`src/rtl/burst_sdr_if.sv`:
```
// burst_sdr_if: signal bundle between the cartridge register decoder, the CNT/SP pads and burst_sdr.
// Ports: slave modport = the serial port (takes strobes/pad inputs, drives status/pad drivers);
//        master modport = the host/pad side (the mirror image).
interface burst_sdr_if #(
  parameter int WIDTH = 8,
  parameter int DIV_W = 8
);
  logic             mode;
  logic [DIV_W-1:0] div;
  logic             wr_en;
  logic [WIDTH-1:0] wr_data;
  logic             rd_en;
  logic [WIDTH-1:0] rd_data;
  logic             clr_ovr;
  logic             cnt_in;
  logic             sp_in;
  logic             cnt_out;
  logic             cnt_oe;
  logic             sp_out;
  logic             sp_oe;
  logic             tx_full;
  logic             tx_empty;
  logic             rx_empty;
  logic             rx_full;
  logic             busy;
  logic             irq;
  logic             overrun;

  modport slave (
    input  mode, div, wr_en, wr_data, rd_en, clr_ovr, cnt_in, sp_in,
    output rd_data, cnt_out, cnt_oe, sp_out, sp_oe,
    output tx_full, tx_empty, rx_empty, rx_full, busy, irq, overrun
  );

  modport master (
    output mode, div, wr_en, wr_data, rd_en, clr_ovr, cnt_in, sp_in,
    input  rd_data, cnt_out, cnt_oe, sp_out, sp_oe,
    input  tx_full, tx_empty, rx_empty, rx_full, busy, irq, overrun
  );
endinterface

```
`src/rtl/burst_sdr.sv`:
```
// burst_sdr: buffered CIA-style serial data port; TX/RX FIFOs, programmable CNT bit clock, burst streaming.
// Ports: E_CLK/RESET (async, active-high) plain; everything else through burst_sdr_if.slave.
// Build option BURST_SDR_LSB_FIRST_EN: shift LSB first in both directions (default MSB first).

// Small show-ahead FIFO: registered pointers plus count, push-when-full and pop-when-empty ignored.
module burst_sdr_fifo #(
  parameter int WIDTH = 8,
  parameter int DEPTH = 4
) (
  input  logic             clk,
  input  logic             rst,
  input  logic             i_push,
  input  logic [WIDTH-1:0] i_push_dat,
  input  logic             i_pop,
  output logic [WIDTH-1:0] o_head,
  output logic             o_full,
  output logic             o_empty
);
  localparam int AW = (DEPTH > 1) ? $clog2(DEPTH) : 1;
  localparam int CW = $clog2(DEPTH + 1);

  logic [WIDTH-1:0] r_mem [DEPTH];
  logic [AW-1:0]    r_wptr;
  logic [AW-1:0]    r_rptr;
  logic [CW-1:0]    r_count;
  logic             w_push_ok;
  logic             w_pop_ok;

  assign o_full    = (r_count == CW'(DEPTH));
  assign o_empty   = (r_count == '0);
  assign w_push_ok = i_push && !o_full;
  assign w_pop_ok  = i_pop && !o_empty;
  assign o_head    = r_mem[r_rptr];

  always_ff @(posedge clk or posedge rst) begin
    if (rst) begin
      for (int i = 0; i < DEPTH; i++) r_mem[i] <= '0;
      r_wptr  <= '0;
      r_rptr  <= '0;
      r_count <= '0;
    end else begin
      if (w_push_ok) begin
        r_mem[r_wptr] <= i_push_dat;
        r_wptr        <= r_wptr + AW'(1);
      end
      if (w_pop_ok) r_rptr <= r_rptr + AW'(1);
      case ({w_push_ok, w_pop_ok})
        2'b10:   r_count <= r_count + CW'(1);
        2'b01:   r_count <= r_count - CW'(1);
        default: r_count <= r_count;
      endcase
    end
  end
endmodule

module burst_sdr #(
  parameter int WIDTH = 8,
  parameter int DEPTH = 4,
  parameter int DIV_W = 8
) (
  input  logic         E_CLK,
  input  logic         RESET,
  burst_sdr_if.slave   bus
);
  localparam int BW = $clog2(WIDTH);

  typedef enum logic [1:0] {S_IDLE, S_SHIFT, S_DONE} state_t;

  state_t           r_state, w_state_nx;
  logic [DIV_W-1:0] r_hcnt, w_hcnt_nx;      // half-period down counter
  logic [BW-1:0]    r_bit, w_bit_nx;        // bits completed in current word
  logic             r_phase_hi, w_phase_nx; // TX: 0 = CNT low half, 1 = CNT high half
  logic [WIDTH-1:0] r_sh, w_sh_nx;
  logic             r_cnt_out, w_cnt_nx;
  logic             r_sp_out, w_sp_nx;
  logic             r_overrun, w_ovr_nx;
  logic             r_mode_d;
  logic             r_cnt_s1, r_cnt_s2, r_cnt_d;
  logic             r_sp_s1, r_sp_s2;

  logic             w_mode_chg;
  logic             w_cnt_rise;
  logic             w_tx_pop;
  logic             w_rx_push;
  logic [WIDTH-1:0] w_tx_head;
  logic             w_tx_empty;
  logic             w_tx_full;
  logic             w_rx_empty;
  logic             w_rx_full;

  // Bit that leaves/enters the shift register first, and the shift step itself.
  function automatic logic first_bit(input logic [WIDTH-1:0] w);
`ifdef BURST_SDR_LSB_FIRST_EN
    return w[0];
`else
    return w[WIDTH-1];
`endif
  endfunction

  function automatic logic [WIDTH-1:0] shift_in(input logic [WIDTH-1:0] w, input logic b);
`ifdef BURST_SDR_LSB_FIRST_EN
    return {b, w[WIDTH-1:1]};
`else
    return {w[WIDTH-2:0], b};
`endif
  endfunction

  burst_sdr_fifo #(.WIDTH(WIDTH), .DEPTH(DEPTH)) u_tx_fifo (
    .clk(E_CLK), .rst(RESET),
    .i_push(bus.wr_en), .i_push_dat(bus.wr_data), .i_pop(w_tx_pop),
    .o_head(w_tx_head), .o_full(w_tx_full), .o_empty(w_tx_empty)
  );

  burst_sdr_fifo #(.WIDTH(WIDTH), .DEPTH(DEPTH)) u_rx_fifo (
    .clk(E_CLK), .rst(RESET),
    .i_push(w_rx_push), .i_push_dat(r_sh), .i_pop(bus.rd_en),
    .o_head(bus.rd_data), .o_full(w_rx_full), .o_empty(w_rx_empty)
  );

  // Pad synchronisers run in both modes so the edge detector is settled before RX starts.
  // CNT resets high (its idle level) so reset release never looks like a rising edge.
  always_ff @(posedge E_CLK or posedge RESET) begin
    if (RESET) begin
      r_cnt_s1 <= 1'b1;
      r_cnt_s2 <= 1'b1;
      r_cnt_d  <= 1'b1;
      r_sp_s1  <= 1'b0;
      r_sp_s2  <= 1'b0;
      r_mode_d <= 1'b0;
    end else begin
      r_cnt_s1 <= bus.cnt_in;
      r_cnt_s2 <= r_cnt_s1;
      r_cnt_d  <= r_cnt_s2;
      r_sp_s1  <= bus.sp_in;
      r_sp_s2  <= r_sp_s1;
      r_mode_d <= bus.mode;
    end
  end

  assign w_cnt_rise = r_cnt_s2 && !r_cnt_d;
  assign w_mode_chg = (bus.mode != r_mode_d);

  always_ff @(posedge E_CLK or posedge RESET) begin
    if (RESET) begin
      r_state    <= S_IDLE;
      r_hcnt     <= '0;
      r_bit      <= '0;
      r_phase_hi <= 1'b0;
      r_sh       <= '0;
      r_cnt_out  <= 1'b1;
      r_sp_out   <= 1'b0;
      r_overrun  <= 1'b0;
    end else begin
      r_state    <= w_state_nx;
      r_hcnt     <= w_hcnt_nx;
      r_bit      <= w_bit_nx;
      r_phase_hi <= w_phase_nx;
      r_sh       <= w_sh_nx;
      r_cnt_out  <= w_cnt_nx;
      r_sp_out   <= w_sp_nx;
      r_overrun  <= w_ovr_nx;
    end
  end

  always_comb begin
    w_state_nx = r_state;
    w_hcnt_nx  = r_hcnt;
    w_bit_nx   = r_bit;
    w_phase_nx = r_phase_hi;
    w_sh_nx    = r_sh;
    w_cnt_nx   = r_cnt_out;
    w_sp_nx    = r_sp_out;
    w_ovr_nx   = r_overrun;
    w_tx_pop   = 1'b0;
    w_rx_push  = 1'b0;

    if (bus.clr_ovr) w_ovr_nx = 1'b0;

    if (w_mode_chg) begin
      // Abort: drop the partial word, FIFOs untouched.
      w_state_nx = S_IDLE;
      w_bit_nx   = '0;
      w_phase_nx = 1'b0;
      w_hcnt_nx  = '0;
      w_cnt_nx   = 1'b1;
    end else if (bus.mode) begin
      case (r_state)
        // DONE shares IDLE's load path so a waiting word follows after exactly one gap cycle.
        S_IDLE, S_DONE: begin
          if (!w_tx_empty) begin
            w_tx_pop   = 1'b1;
            w_sp_nx    = first_bit(w_tx_head);
            w_sh_nx    = shift_in(w_tx_head, 1'b0);
            w_cnt_nx   = 1'b0;
            w_phase_nx = 1'b0;
            w_hcnt_nx  = bus.div;
            w_bit_nx   = '0;
            w_state_nx = S_SHIFT;
          end else begin
            w_cnt_nx   = 1'b1;
            w_state_nx = S_IDLE;
          end
        end
        S_SHIFT: begin
          if (r_hcnt != '0) begin
            w_hcnt_nx = r_hcnt - DIV_W'(1);
          end else if (!r_phase_hi) begin
            w_cnt_nx   = 1'b1;
            w_phase_nx = 1'b1;
            w_hcnt_nx  = bus.div;
          end else if (r_bit == BW'(WIDTH - 1)) begin
            w_phase_nx = 1'b0;
            w_state_nx = S_DONE;
          end else begin
            w_cnt_nx   = 1'b0;
            w_sp_nx    = first_bit(r_sh);
            w_sh_nx    = shift_in(r_sh, 1'b0);
            w_bit_nx   = r_bit + BW'(1);
            w_phase_nx = 1'b0;
            w_hcnt_nx  = bus.div;
          end
        end
        default: w_state_nx = S_IDLE;
      endcase
    end else begin
      w_cnt_nx = 1'b1;
      case (r_state)
        S_IDLE: begin
          if (w_cnt_rise) begin
            w_sh_nx    = shift_in(r_sh, r_sp_s2);
            w_bit_nx   = BW'(1);
            w_state_nx = S_SHIFT;
          end
        end
        S_SHIFT: begin
          if (w_cnt_rise) begin
            w_sh_nx = shift_in(r_sh, r_sp_s2);
            if (r_bit == BW'(WIDTH - 1)) begin
              w_bit_nx   = '0;
              w_state_nx = S_DONE;
            end else begin
              w_bit_nx = r_bit + BW'(1);
            end
          end
        end
        S_DONE: begin
          // A full FIFO drops the word; setting overrun overrides a same-cycle clear.
          if (w_rx_full) w_ovr_nx = 1'b1;
          else           w_rx_push = 1'b1;
          w_bit_nx   = '0;
          w_state_nx = S_IDLE;
        end
        default: w_state_nx = S_IDLE;
      endcase
    end
  end

  assign bus.cnt_out  = r_cnt_out;
  assign bus.sp_out   = r_sp_out;
  assign bus.cnt_oe   = bus.mode;
  assign bus.sp_oe    = bus.mode;
  assign bus.tx_full  = w_tx_full;
  assign bus.tx_empty = w_tx_empty;
  assign bus.rx_full  = w_rx_full;
  assign bus.rx_empty = w_rx_empty;
  assign bus.busy     = (r_state != S_IDLE);
  assign bus.irq      = (r_state == S_DONE) && !w_mode_chg;
  assign bus.overrun  = r_overrun;
endmodule

```
`src/flat_wrapper.sv`:
```
// flat-port wrapper written by rule: the top's interface ports become plain ports
module burst_sdr_flat 
#(
  parameter int WIDTH = 8,
  parameter int DEPTH = 4,
  parameter int DIV_W = 8
)
  (E_CLK, RESET, bus_mode, bus_div, bus_wr_en, bus_wr_data, bus_rd_en, bus_clr_ovr, bus_cnt_in, bus_sp_in, bus_rd_data, bus_cnt_out, bus_cnt_oe, bus_sp_out, bus_sp_oe, bus_tx_full, bus_tx_empty, bus_rx_empty, bus_rx_full, bus_busy, bus_irq, bus_overrun);
  burst_sdr_if #(.WIDTH(WIDTH), .DIV_W(DIV_W)) bus_i ();
  input  logic E_CLK;
  input  logic RESET;
  input wire logic [$bits(bus_i.mode)-1:0] bus_mode;
  input wire logic [$bits(bus_i.div)-1:0] bus_div;
  input wire logic [$bits(bus_i.wr_en)-1:0] bus_wr_en;
  input wire logic [$bits(bus_i.wr_data)-1:0] bus_wr_data;
  input wire logic [$bits(bus_i.rd_en)-1:0] bus_rd_en;
  input wire logic [$bits(bus_i.clr_ovr)-1:0] bus_clr_ovr;
  input wire logic [$bits(bus_i.cnt_in)-1:0] bus_cnt_in;
  input wire logic [$bits(bus_i.sp_in)-1:0] bus_sp_in;
  output wire logic [$bits(bus_i.rd_data)-1:0] bus_rd_data;
  output wire logic [$bits(bus_i.cnt_out)-1:0] bus_cnt_out;
  output wire logic [$bits(bus_i.cnt_oe)-1:0] bus_cnt_oe;
  output wire logic [$bits(bus_i.sp_out)-1:0] bus_sp_out;
  output wire logic [$bits(bus_i.sp_oe)-1:0] bus_sp_oe;
  output wire logic [$bits(bus_i.tx_full)-1:0] bus_tx_full;
  output wire logic [$bits(bus_i.tx_empty)-1:0] bus_tx_empty;
  output wire logic [$bits(bus_i.rx_empty)-1:0] bus_rx_empty;
  output wire logic [$bits(bus_i.rx_full)-1:0] bus_rx_full;
  output wire logic [$bits(bus_i.busy)-1:0] bus_busy;
  output wire logic [$bits(bus_i.irq)-1:0] bus_irq;
  output wire logic [$bits(bus_i.overrun)-1:0] bus_overrun;
  assign bus_i.mode = bus_mode;
  assign bus_i.div = bus_div;
  assign bus_i.wr_en = bus_wr_en;
  assign bus_i.wr_data = bus_wr_data;
  assign bus_i.rd_en = bus_rd_en;
  assign bus_i.clr_ovr = bus_clr_ovr;
  assign bus_i.cnt_in = bus_cnt_in;
  assign bus_i.sp_in = bus_sp_in;
  assign bus_rd_data = bus_i.rd_data;
  assign bus_cnt_out = bus_i.cnt_out;
  assign bus_cnt_oe = bus_i.cnt_oe;
  assign bus_sp_out = bus_i.sp_out;
  assign bus_sp_oe = bus_i.sp_oe;
  assign bus_tx_full = bus_i.tx_full;
  assign bus_tx_empty = bus_i.tx_empty;
  assign bus_rx_empty = bus_i.rx_empty;
  assign bus_rx_full = bus_i.rx_full;
  assign bus_busy = bus_i.busy;
  assign bus_irq = bus_i.irq;
  assign bus_overrun = bus_i.overrun;
  burst_sdr #(.WIDTH(WIDTH), .DEPTH(DEPTH), .DIV_W(DIV_W)) u_core (.E_CLK(E_CLK), .RESET(RESET), .bus(bus_i));
endmodule
```
`config.mk`:
```
export PLATFORM = asap7
export DESIGN_NAME = burst_sdr_flat
export DESIGN_NICKNAME = d
export VERILOG_FILES = /design/src/rtl/burst_sdr_if.sv /design/src/rtl/burst_sdr.sv /design/src/flat_wrapper.sv
export SDC_FILE = /design/constraint.sdc
export NUM_CORES = 1
export LEC_CHECK = 0
export BUFFER_PORTS_ARGS = -buffer_cell BUFx2_ASAP7_75t_R
export CORE_MARGIN = 1.2
export CORE_UTILIZATION = 40
export CORNER = BC
export DETAILED_ROUTE_END_ITERATION = 6
export GPL_ROUTABILITY_DRIVEN = 0
export PLACE_DENSITY = 0.69
export SLEW_MARGIN = 0
export SYNTH_ARGS = -nofsm -noshare
export SYNTH_HDL_FRONTEND = slang
export SYNTH_SLANG_ARGS = --single-unit
```
`constraint.sdc`:
```
# times in ps, capacitances in fF
create_clock -name E_CLK -period 450 [get_ports E_CLK]
set_input_delay 67.5 -clock E_CLK [delete_from_list [all_inputs] [get_ports E_CLK]]
set_output_delay 67.5 -clock E_CLK [all_outputs]
set_load 2 [all_outputs]
```
-- Word level (Yosys, flattened, before mapping)
Cells that the tools add are included.
Widths: inputs -> output; s select.
- bits in registers: 109
- output and inout port bits: 19
- add/sub/neg operators: 10
- $lt $le $gt $ge: 6
- equal/unequal tests: 30
- muxes and demuxes: 81
- bitwise operators: 5
- reductions and logical operators: 36
- operator list (operator ; number):
    $mux 8 ; 19
    $bwmux 32 ; 2
    $bmux 8 s2 ; 2
    $demux 8 s2 ; 2
    $pmux 8 s2 ; 2
    $mux 1 ; 29
    $mux 3 ; 9
    $pmux 3 s2 ; 3
    $reduce_and 8->1 ; 2
    $mux 2 ; 7
    $reduce_bool 2->1 ; 7
    $ge 3x3->1 const B ; 4
    $ne 4x2->1 const B ; 3
    $ne 4x3->1 const B ; 3
    $not 2->3 ; 4
    $reduce_and 4->1 ; 3
    $ne 5x5->1 const B ; 2
    $add 3x1->3 const B ; 3
    $eq 3x3->1 const B ; 3
    $ne 3x2->1 const B ; 3
    $ne 3x3->1 const B ; 3
    $pmux 3 s3 ; 1
    $add 2x1->2 const B ; 4
    $logic_and 1x1->1 ; 8
    other kinds (22) ; 40

-- Longest topological paths before layout
Gate-level depths: netlist of the first run.
- word-level depth: 8
- mapped depth: 9
- gate-level depth less buffers: 5

-- Cells and area by module
From an unflattened synthesis of the first run, not the netlist that was laid out.
- cells, all modules: 655
- area total of the unflattened synthesis: 93.385 um2
- modules (own cells, without submodules) (module ; times used ; cells each ; area each (um2) ; sequential area each (um2)):
    burst_sdr_fifo ; 2 ; 215 ; 31.362 ; 14.784
    burst_sdr ; 1 ; 225 ; 30.662 ; 11.751

-- Worst setup path after synthesis of the first run
Ideal clock, no wire load.
- path kind: reg2reg
- start: register u_core.r_mode_d
- end: register u_core.u_rx_fifo.r_mem[15] (netlist bit)
- arrival: 221.4 ps
- slack: 213.9 ps
- cell stages (with the launch flop): 9
- buffers on the path: 3
- clock period less this slack: 236.1 ps
- cells stage by stage: DFFASRHQNx1 -> INVx1 -> OR4x1 -> BUFx2 -> OR4x1 -> BUFx2 -> BUFx2 -> NAND2x1 -> OA21x2
- word-level cells in the longest chain between the ends: 3
- ends and longest elaborated chain (element ; RTL line ; source):
    start: declaration ; burst_sdr.sv:77 ; logic r_mode_d;
    start signal: assignment ; burst_sdr.sv:136 ; r_mode_d <= bus.mode;
    $ne 1x1->1 ; burst_sdr.sv:141 ; assign w_mode_chg = (bus.mode != r_mode_d);
    $mux 1 ; burst_sdr.sv:179 ; if (w_mode_chg) begin
    $logic_and 1x1->1 ; burst_sdr.sv:31 ; assign w_push_ok = i_push && !o_full;
    end signal: indexed assignment ; burst_sdr.sv:43 ; r_mem[r_wptr] <= i_push_dat;
    end: declaration ; burst_sdr.sv:22 ; logic [WIDTH-1:0] r_mem [DEPTH];
Every way passes these cells.
A chain may end at the register's enable or synchronous reset.

-- Worst setup path after layout of the first run
- start: register u_core.u_rx_fifo.r_rptr[1]
- end: output port bus_rd_data[6]
- word-level cells in the longest chain between the ends: 4
- ends and longest elaborated chain (element ; RTL line ; source):
    start: declaration ; burst_sdr.sv:24 ; logic [AW-1:0] r_rptr;
    start signal: assignment ; burst_sdr.sv:46 ; if (w_pop_ok) r_rptr <= r_rptr + AW'(1);
    $not 2->3 (not written as such) ; burst_sdr.sv:33 ; assign o_head = r_mem[r_rptr];
    $bmux 8 s2 ; burst_sdr.sv:33 ;
    $mux 8 (not written as such) (2 in series) ; burst_sdr.sv:33 ;
    end: declaration ; flat_wrapper.sv:20 ; output wire logic [$bits(bus_i.rd_data)-1:0] bus_rd_data;
Every way passes these cells. The select of a mux whose other input is x is not followed.

==> results of run 1 <==
-- cell usage in the layout, fill, tap and decap left out, types with 4 or more instances in the layout --
cell	count
AO21x1	44
XNOR2x2	11
XOR2x2	4
TIEHIx1	109
OR5x1	4
AOI211x1	4
AND2x2	10
OR3x1	28
BUFx2	42
DFFASRHQNx1	109
BUFx4	9
OR4x1	9
NAND2x1	98
AND3x1	12
NOR2x1	23
INVx1	77
AND4x1	4
OA21x2	85
OA211x2	31
OAI21x1	4
-- through the flow --
| step | area (sq um) | hold WS (ps) | total power, mW |
|---|---|---|---|
| after floorplan | 92.6 | 30.8 | 1.20 |
| after global placement | 95.9 | 32.3 | 1.27 |
| after detailed placement | 95.9 | 32.4 | 1.27 |
| after CTS | 98.3 | 11.6 | 1.49 |
| after global routing | 98.3 | 9.82 | 1.54 |
| final | 98.3 | 13.1 | 1.48 |
-- cell families (layout without fill, tap and decap cells) --
kind of cell,Yosys count,after routing,synth area share
simple gates,200,200,0.208
buf+inv,120,138,0.0755
flops,109,109,0.470
other cells,1,109,0.000498
xor+xnor,15,15,0.0274
compound gates,180,180,0.218
-- per-layer routing --
| metal | global-route usage | part of all wire | vias up | wire length (um) |
|---|---|---|---|---|
| M1 | - | - | 2218 | - |
| M2 | 0.159 | 0.42 | 3237 | 638 |
| M3 | 0.117 | 0.48 | 293 | 731 |
| M4 | 0.0176 | 0.086 | 24 | 132 |
| M5 | 0.0161 | 0.022 | 0 | 34 |
| M6 | 0 | 0 | 0 | 0 |
| M7 | 0 | 0 | - | 0 |
-- worst max-delay path: stages (launching register included) --
cell,delay [ps]
DFFASRHQNx1,117
OA211x2,53
AO21x1,17
BUFx2,15
-- registers in the layout, indices dropped and copies added (netlist names), 2 cells and up --
signal,count
u_core.r_bit,3
u_core.r_hcnt,8
u_core.r_sh,8
u_core.r_state,2
u_core.u_rx_fifo.r_count,3
u_core.u_rx_fifo.r_mem,32
u_core.u_rx_fifo.r_rptr,2
u_core.u_rx_fifo.r_wptr,2
u_core.u_tx_fifo.r_count,3
u_core.u_tx_fifo.r_mem,32
u_core.u_tx_fifo.r_rptr,2
u_core.u_tx_fifo.r_wptr,2
-- area by class of cell --
class	count	area, sq um
repair buffers	44	3.30
inverters	78	3.43
fillers	1079	117
tie cells	109	4.77
flip-flops and latches	109	41.3
clock buffers	12	1.56
clock inverters	4	0.831
multi-input cells	395	39.9
well taps	108	3.15
-- where the power goes --
part	switching (mW)	internal, mW
sequential	0.142	0.469
clock	0.128	0.0958
combinational	0.278	0.372
total	0.547	0.937
-- worst paths after layout --
check	slack, ps	cells past startpoint	endpoint	startpoint
max in group asynchronous	299	3	u_core.bus.cnt_out$_DFFE_PP1P_	RESET
min in group asynchronous	49	2	u_core.bus.overrun$_DFF_PP0_	RESET
max reg2reg	126	5	u_core.u_rx_fifo.r_mem[22]$_DFFE_PP0P_	u_core.r_state[0]$_DFFE_PP0P_
min reg2reg	32	1	u_core.r_sp_s2$_DFF_PP0_	u_core.r_sp_s1$_DFF_PP0_
max	119	3	bus_rd_data[6]	u_core.u_rx_fifo.r_rptr[1]$_DFFE_PP0P_
min	13	1	u_core.r_sp_s1$_DFF_PP0_	bus_sp_in
==> flow_summary_export.csv, run 1 <==
group,metric,value,unit
run_status,status,"finished, final reports clean",
detailed_routing,drt_iter0_drc,105,
cts,ctsHtreeMaxLevel,3,
critical_path,arrival,264,ps
layout,layout.nets,770,
cts,hold_buffers,0,
detailed_routing,ant_nets,0,
detailed_routing,routed_via_density,6.72,
timing,fin_setup_tns,0,ps
place,port_buffers,42,
timing,worst_pin_slew,207,ps
timing,fin_ws,119,ps
logic_synthesis,synth_seq_cells,109,
global_routing,grtUsageTotal,0.0631,
place,dp_hpwl,1080,um
timing,fmax,3.02,GHz
timing,max_slew_margin,0.354,
cts,cts_setup_buffers,0,
timing,drv_slew,0,
logic_synthesis,synth_ff_type,"DFFASRHQNx1",
floorplan,fp.dieW,17.2,um
critical_path,worstPathRequired,383,ps
logic_synthesis,synthTopCellsByArea,"DFFASRHQNx1 (47%), OA21x2 (9.9%), NAND2x1 (9.8%)",
cts,clkSlewWorstSetupHoldPaths,24,ps
cts,worstSkewPairLatency,51,ps
logic_synthesis,synthCells,625,
detailed_routing,remaining_drc_errors,0,
power,p_leak,45.9,nW
run,cap_viol_max_count,0,
critical_path,end_kind,"output pin",
layout,n_antenna_cell,0,
detailed_routing,vias,5772,
detailed_routing,routed_wl,1540,um
power,ir_drop,4320,uV
power,power_density,15100,mW/mm^2
logic_synthesis,syn_area_per_cell,0.141,sq um
cts,clockBufferDepth,2,
timing,finalHoldViolations,0,
floorplan,ioPinCount,43,
detailed_routing,wl_per_cell,1.79,um
cts,cts_tree,"done",
place,place_inst,843,
logic_synthesis,yosysMostFrequentCell,"DFFASRHQNx1",
detailed_routing,first_pass_iters,3,
cts,cts-root-buf,"BUFx4",
cts,cts-resized-gates,0,
timing,rsz0062_at_grt,"false",
timing,period_needed,331,ps
layout,fin_cells,859,
place,pre_cts_slack,135,ps
floorplan,rows,54,
layout,final_util,0.457,
critical_path,crit_fanout,33,
layout,drive_gt1_frac,0.286,
critical_path,critPathKind,"reg -> out",
worst_hold_path,hold_path_class,"in -> reg",
logic_synthesis,yosysWarningCount,1,
layout,area_growth,11.8,%
global_routing,grt_overflow,0,
logic_synthesis,async_reset_ff_frac,1.00,
cts,clkSinkCount,109,
global_routing,grt_pass1_vias,5049,
global_routing,grt_start_max_net_pins,48,
timing,setup_violations,0,
logic_synthesis,yosysTopAreaCell,"DFFASRHQNx1",
global_routing,grt_pass1_wl,2500,um
cts,cts_made_buffers,9,
floorplan,die_h,17.2,um
timing,finalCritPeriodShare,0.736,
logic_synthesis,synth_common_cells,"DFFASRHQNx1 (109), NAND2x1 (98), OA21x2 (85)",
logic_synthesis,synth_top_area_share,0.470,
floorplan,initial_core_util,0.409,
logic_synthesis,synth_cell_types,37,
timing,fin_worst_skew,4.34,ps
logic_synthesis,ys_seq_area_frac,0.470,
logic_synthesis,syn_area,87.9,sq um
floorplan,design.core.area,215,sq um
floorplan,dieArea,297,sq um
critical_path,critPathLaunchType,"register",
No activity file was read; power rests on OpenSTA's default activity.
==> inputs of run 2 (changes only) <==
clock period = 318 ps   (was 450 ps; I/O delays follow)
==> run 2 against run 1 <==
  * Sequential cell count unchanged
  * Core utilization grew 0.12 points
  * Combinational power grew 53%
  * Routed wire length increased by 0.39%
  * Non-clock buffer count is 10 higher
  * Die area unchanged
  * Sequential power is 30% higher
  * Clock skew is 0.32 ps lower
  * Register-to-register slack worse by 75 ps
  * Sequential share of layout area shrank 0.11 points
  * Largest cell class unchanged
  * Clock power grew 35%
  * Critical path type is now reg -> reg
  * Via count is 0.94% higher
==> flow_summary_export.csv, run 2 (synthesis gave the netlist of run 1 again) <==
group,metric,value,unit
cts,ctsHtreeMaxLevel,3,
detailed_routing,vias,5826,
timing,finalHoldViolations,0,
layout,area_growth,12.1,%
critical_path,path_cells,"INVx1 > OR4x1 > OR4x1 > NAND2x1 > OA21x2",
layout,regArea,41.3,sq um
worst_hold_path,hold_end,"u_core.r_sp_s1$_DFF_PP0_",
critical_path,arrival,302,ps
detailed_routing,ant_nets,0,
critical_path,cp_slowest_stage_delay,73,ps
timing,fin_ws,51.5,ps
detailed_routing,remaining_drc_errors,0,
floorplan,design.core.area,215,sq um
cts,cts_setup_buffers,0,
critical_path,r2r_cells,5,
layout,final_cell_mix,"DFFASRHQNx1 (109), TIEHIx1 (109), NAND2x1 (98)",
cts,cts-root-buf,"BUFx4",
power,power_density,21200,mW/mm^2
timing,fmax,3.75,GHz
cts,clkSlewWorstSetupHoldPaths,22,ps
timing,fin_setup_tns,0,ps
place,pre_cts_slack,53.9,ps
critical_path,rr_endpoint,"u_core.u_rx_fifo.r_mem[13]$_DFFE_PP0P_",
timing,fin_worst_skew,4.01,ps
floorplan,fp.dieW,17.2,um
detailed_routing,routed_wl,1540,um
timing,worst_pin_slew,121,ps
cts,cts_tree,"done",
cts,cts_made_buffers,9,
critical_path,crit_top_cell,"OR4x1",
worst_hold_path,hold_depth,2,
place,dp_hpwl,1080,um
timing,rsz0062_at_grt,"false",
critical_path,r2r_slack,52,ps
worst_hold_path,min-delay-start,"bus_sp_in",
cts,worstSkewPairLatency,50,ps
critical_path,cp_slowest_cell,"OR4x1",
layout,top_regs,"u_core.u_rx_fifo.r_mem x32, u_core.u_tx_fifo.r_mem x32",
detailed_routing,wl_per_cell,1.78,um
place,port_buffers,42,
critical_path,path_delay_family,"simple AND/OR/NAND/NOR gates",
global_routing,grt_pass1_vias,5330,
floorplan,ioPinCount,43,
run_status,status,"finished, final reports clean",
timing,drv_slew,0,
floorplan,initial_core_util,0.409,
timing,finalCritPeriodShare,0.838,
layout,drive_gt1_frac,0.296,
critical_path,r2r_start,"u_core.r_mode_d$_DFF_PP0_",
layout,fillers,1155,
critical_path,critPathLaunchType,"register",
global_routing,grt_start_max_net_pins,35,
floorplan,dieArea,297,sq um
detailed_routing,first_pass_iters,3,
floorplan,die_h,17.2,um
timing,setup_violations,0,
global_routing,grt_overflow,0,
global_routing,grtUsageTotal,0.0648,
global_routing,grt_pass1_wl,2570,um
cts,clkSinkCount,109,
cts,cts-resized-gates,0,
detailed_routing,routed_via_density,6.70,
floorplan,rows,54,
layout,multi_input_area,39.9,sq um
timing,max_slew_margin,0.623,
run,cap_viol_max_count,0,
cts,hold_buffers,3,
critical_path,crit_buf_inv,1,
worst_hold_path,hold_path_class,"in -> reg",
detailed_routing,drt_iter0_drc,129,
power,ir_drop,6700,uV
layout,n_antenna_cell,0,
critical_path,critPathKind,"reg -> reg",
critical_path,worstPathRequired,354,ps
timing,period_needed,266,ps
power,p_leak,46.4,nW
critical_path,crit_fanout,16,
cts,clockBufferDepth,2,
critical_path,end_kind,"register",
layout,layout.nets,780,
[run 2: layer usage]
| layer | vias to the layer above | global-route usage | wire length (um) |
|---|---|---|---|
| M3 | 234 | 0.128 | 751 |
| M4 | 27 | 0.0188 | 108 |
| M5 | 0 | 0.0163 | 38 |
| M6 | 0 | 0 | 0 |
| M7 | - | 0 | 0 |
| M1 | 2238 | - | - |
| M2 | 3327 | 0.154 | 644 |
[run 2: where the power goes]
part           internal [mW]  leakage (nW)  switching (mW)  total [mW]
Sequential             0.663          12.9           0.130       0.793
Combinational          0.525          32.0           0.468       0.993
Clock                  0.136          1.49           0.164       0.300
Total                   1.32          46.4           0.762        2.09
[run 2: worst max-delay path by stage]
stage                                                   endpoint  cells past startpoint                      start
after floorplan           u_core.u_rx_fifo.r_mem[15]$_DFFE_PP0P_                      8  u_core.r_mode_d$_DFF_PP0_
after global placement    u_core.u_rx_fifo.r_mem[13]$_DFFE_PP0P_                      5                   bus_mode
after detailed placement  u_core.u_rx_fifo.r_mem[11]$_DFFE_PP0P_                      5                   bus_mode
after CTS                 u_core.u_rx_fifo.r_mem[13]$_DFFE_PP0P_                      5  u_core.r_mode_d$_DFF_PP0_
after global routing      u_core.u_rx_fifo.r_mem[13]$_DFFE_PP0P_                      5  u_core.r_mode_d$_DFF_PP0_
final                     u_core.u_rx_fifo.r_mem[13]$_DFFE_PP0P_                      5  u_core.r_mode_d$_DFF_PP0_
[run 2: cell type report]
class	count	area share
Multi-Input combinational cell	395	0.405
Timing Repair Buffer	54	0.0413
Tie cell	109	0.0484
Tap cell	108	0.0320
Sequential cell	109	0.419
Clock buffer	14	0.0173
Clock inverter	2	0.00163
Inverter	78	0.0348
[run 2: through the flow]
| step | power [mW] | hold WS, ps | utilization | cell area, sq um | cells |
|---|---|---|---|---|---|
| floorplan | 1.69 | 30.8 | - | 92.6 | 733 |
| global placement | 1.80 | 30.9 | 0.449 | 96.4 | 850 |
| detailed placement | 1.80 | 31.4 | 0.449 | 96.4 | 850 |
| CTS | 2.10 | 4.60 | 0.458 | 98.5 | 869 |
| global route | 2.17 | 3.29 | 0.458 | 98.5 | 869 |
| finish | 2.09 | 6.66 | 0.458 | 98.5 | 869 |
==> inputs of run 3 (changes only) <==
ABC_AREA = 1   (was not set)
PLACE_DENSITY = 0.68   (was 0.69)
clock period = 270 ps   (was 318 ps; I/O delays follow)
==> run 3 against run 2 <==
  * Clock power increased by 12%
  * Critical path depth unchanged
  * Via count increased by 2.0%
  * Power increased by 25%
  * Sequential power increased by 18%
  * Largest cell class is now multi-input gates
  * Largest power group unchanged
==> flow_summary_export.csv, run 3 <==
group,metric,value,unit
logic_synthesis,synth-adder-area-share,0,
detailed_routing,ant_nets,0,
power,ir_drop,8620,uV
logic_synthesis,async_reset_ff_frac,1.00,
cts,cts_tree,"done",
floorplan,fp.dieW,17.7,um
logic_synthesis,synth_top_area_share,0.441,
run,cap_viol_max_count,0,
detailed_routing,routed_via_density,6.30,
logic_synthesis,synth_cell_types,28,
global_routing,grt_pass1_vias,5531,
critical_path,r2r_start,"u_core.r_state[0]$_DFFE_PP0P_",
critical_path,crit_path_start,"u_core.u_rx_fifo.r_rptr[1]$_DFFE_PP0P_",
timing,setup_violations,0,
global_routing,grt_overflow,0,
cts,clkSlewWorstSetupHoldPaths,26,ps
detailed_routing,remaining_drc_errors,0,
critical_path,arrival,203,ps
critical_path,crit_fanout,16,
cts,cts-resized-gates,0,
cts,ctsHtreeMaxLevel,3,
global_routing,grt_pass1_wl,2750,um
critical_path,worstPathRequired,230,ps
worst_hold_path,hold_path_class,"in -> reg",
detailed_routing,drt_iter0_drc,70,
worst_hold_path,min-delay-start,"bus_wr_data[2]",
place,pre_cts_slack,38.9,ps
timing,finalCritPeriodShare,0.902,
global_routing,grt_start_max_net_pins,33,
floorplan,die_h,17.7,um
layout,final_cell_mix,"DFFASRHQNx1 (109), TIEHIx1 (109), NAND2x1 (99)",
layout,area_growth,14.0,%
timing,fin_worst_skew,4.48,ps
cts,cts-root-buf,"BUFx4",
global_routing,m4_usage,0.0190,
floorplan,ioPinCount,43,
layout,fillers,1217,
timing,finalHoldViolations,0,
place,dp_hpwl,1210,um
logic_synthesis,synth_compound_area_frac,0.232,
detailed_routing,routed_wl,1650,um
cts,hold_buffers,5,
floorplan,dieArea,313,sq um
logic_synthesis,synth_simple_gate_area_frac,0.239,
layout,drive_gt1_frac,0.197,
cts,worstSkewPairLatency,52,ps
logic_synthesis,syn_area,93.7,sq um
detailed_routing,first_pass_iters,4,
detailed_routing,wl_per_cell,1.74,um
detailed_routing,vias,5945,
layout,n_antenna_cell,0,
cts,cts_setup_buffers,0,
logic_synthesis,synthTopCellsByArea,"DFFASRHQNx1 (44%), NAND2x1 (9.2%), OAI21x1 (8.2%)",
cts,clkSinkCount,109,
logic_synthesis,ys_seq_area_frac,0.441,
power,power_density,24500,mW/mm^2
global_routing,grt_use_m3,0.131,
critical_path,end_kind,"output pin",
logic_synthesis,synth_common_cells,"DFFASRHQNx1 (109), NAND2x1 (99), NOR2x1 (83)",
global_routing,grtUsageTotal,0.0654,
timing,worst_pin_slew,115,ps
global_routing,grtUsagem2,0.155,
timing,rsz0062_at_grt,"false",
logic_synthesis,yosysTopAreaCell,"DFFASRHQNx1",
floorplan,design.core.area,230,sq um
global_routing,busiest_layer,"M2",
logic_synthesis,synth_seq_cells,109,
floorplan,initial_core_util,0.407,
critical_path,critPathKind,"reg -> out",
timing,drv_slew,0,
timing,period_needed,244,ps
logic_synthesis,synth_xor_area_frac,0.0274,
layout,layout.nets,851,
run_status,status,"finished, final reports clean",
cts,clockBufferDepth,2,
critical_path,critPathLaunchType,"register",
logic_synthesis,yosysMostFrequentCell,"DFFASRHQNx1",
floorplan,rows,56,
timing,fin_setup_tns,0,ps
logic_synthesis,synth_comb_area_leader,"simple AND/OR/NAND/NOR gates",
power,p_leak,50.0,nW
cts,cts_made_buffers,9,
logic_synthesis,yosysWarningCount,1,
logic_synthesis,synth_ff_type,"DFFASRHQNx1",
timing,max_slew_margin,0.640,
timing,fin_ws,26.4,ps
logic_synthesis,syn_area_per_cell,0.141,sq um
place,port_buffers,42,
timing,fmax,4.11,GHz
logic_synthesis,synthCells,666,
layout,top_regs,"u_core.u_rx_fifo.r_mem x32, u_core.u_tx_fifo.r_mem x32",
run 3: cell types whose count changed after synthesis, moves of 24 or more:
cell	delta
OAI21x1	+62
NOR2x1	+60
OA21x2	-51
AOI21x1	+32
OA211x2	-31
OR3x1	-28
BUFx2	-24
run 3: area by class of cell:
cell class / instances / area, sq um / share of cell area
Multi-Input combinational cell: 451 / 46.7 / 0.437
Timing Repair Buffer: 66 / 5.12 / 0.0479
Inverter: 81 / 3.72 / 0.0348
Clock buffer: 10 / 1.15 / 0.0108
Clock inverter: 5 / 0.714 / 0.00669
Tie cell: 109 / 4.77 / 0.0447
Tap cell: 112 / 3.27 / 0.0306
Sequential cell: 109 / 41.3 / 0.387
run 3: final timing paths:
path / to / slack [ps] / cells past startpoint
max: bus_rd_data[3] / 26 / 5
min in group asynchronous: u_core.r_hcnt[1]$_DFFE_PP0P_ / 6 / 2
max in group asynchronous: u_core.u_rx_fifo.r_mem[17]$_DFFE_PP0P_ / 197 / 3
max reg2reg: u_core.r_sh[0]$_DFFE_PP0P_ / 42 / 8
min reg2reg: u_core.r_cnt_s2$_DFF_PP1_ / 32 / 1
min: u_core.u_tx_fifo.r_mem[10]$_DFFE_PP0P_ / 2 / 2
run 3: critical path: stages (launching register included):
cell	delay, ps
DFFASRHQNx1	45
INVx1	36
AO21x1	27
AO21x1	17
NAND2x1	8
BUFx2	16
run 3: per-layer routing:
layer,up-vias,share of wire,routed length (um)
M2,3344,0.41,679
M3,217,0.50,822
M5,0,0.022,36
M6,0,0,0
M7,-,0,0
M1,2352,-,-
M4,32,0.064,106
run 3: logic make-up (layout without fill, tap and decap cells):
kind of cell,count (synthesis),count (layout)
and+or+nand+nor,232,232
AOI/OAI and AO/OA,203,203
DFF,109,109
buffers and inverters,105,162
xor gates and xnor gates,16,16
other,1,109
run 3: where the power goes:
part	leakage, nW	internal, mW	switching, mW	total (mW)
logic	36.2	0.583	0.760	1.34
clock network	1.31	0.121	0.214	0.335
registers	12.4	0.749	0.188	0.936
total	50.0	1.45	1.16	2.61
run 3: stage by stage:
stage	std cells	hold slack (ps)	power, mW	util	area (sq um)
6_report	943	2.23	2.61	0.464	107
5_1_grt	943	0.471	2.73	0.464	107
4_1_cts	941	1.74	2.63	0.463	107
3_5_place_dp	921	31.3	2.30	0.453	104
3_3_place_gp	921	31.1	2.29	0.453	104
2_1_floorplan	774	30.5	2.12	-	98.4
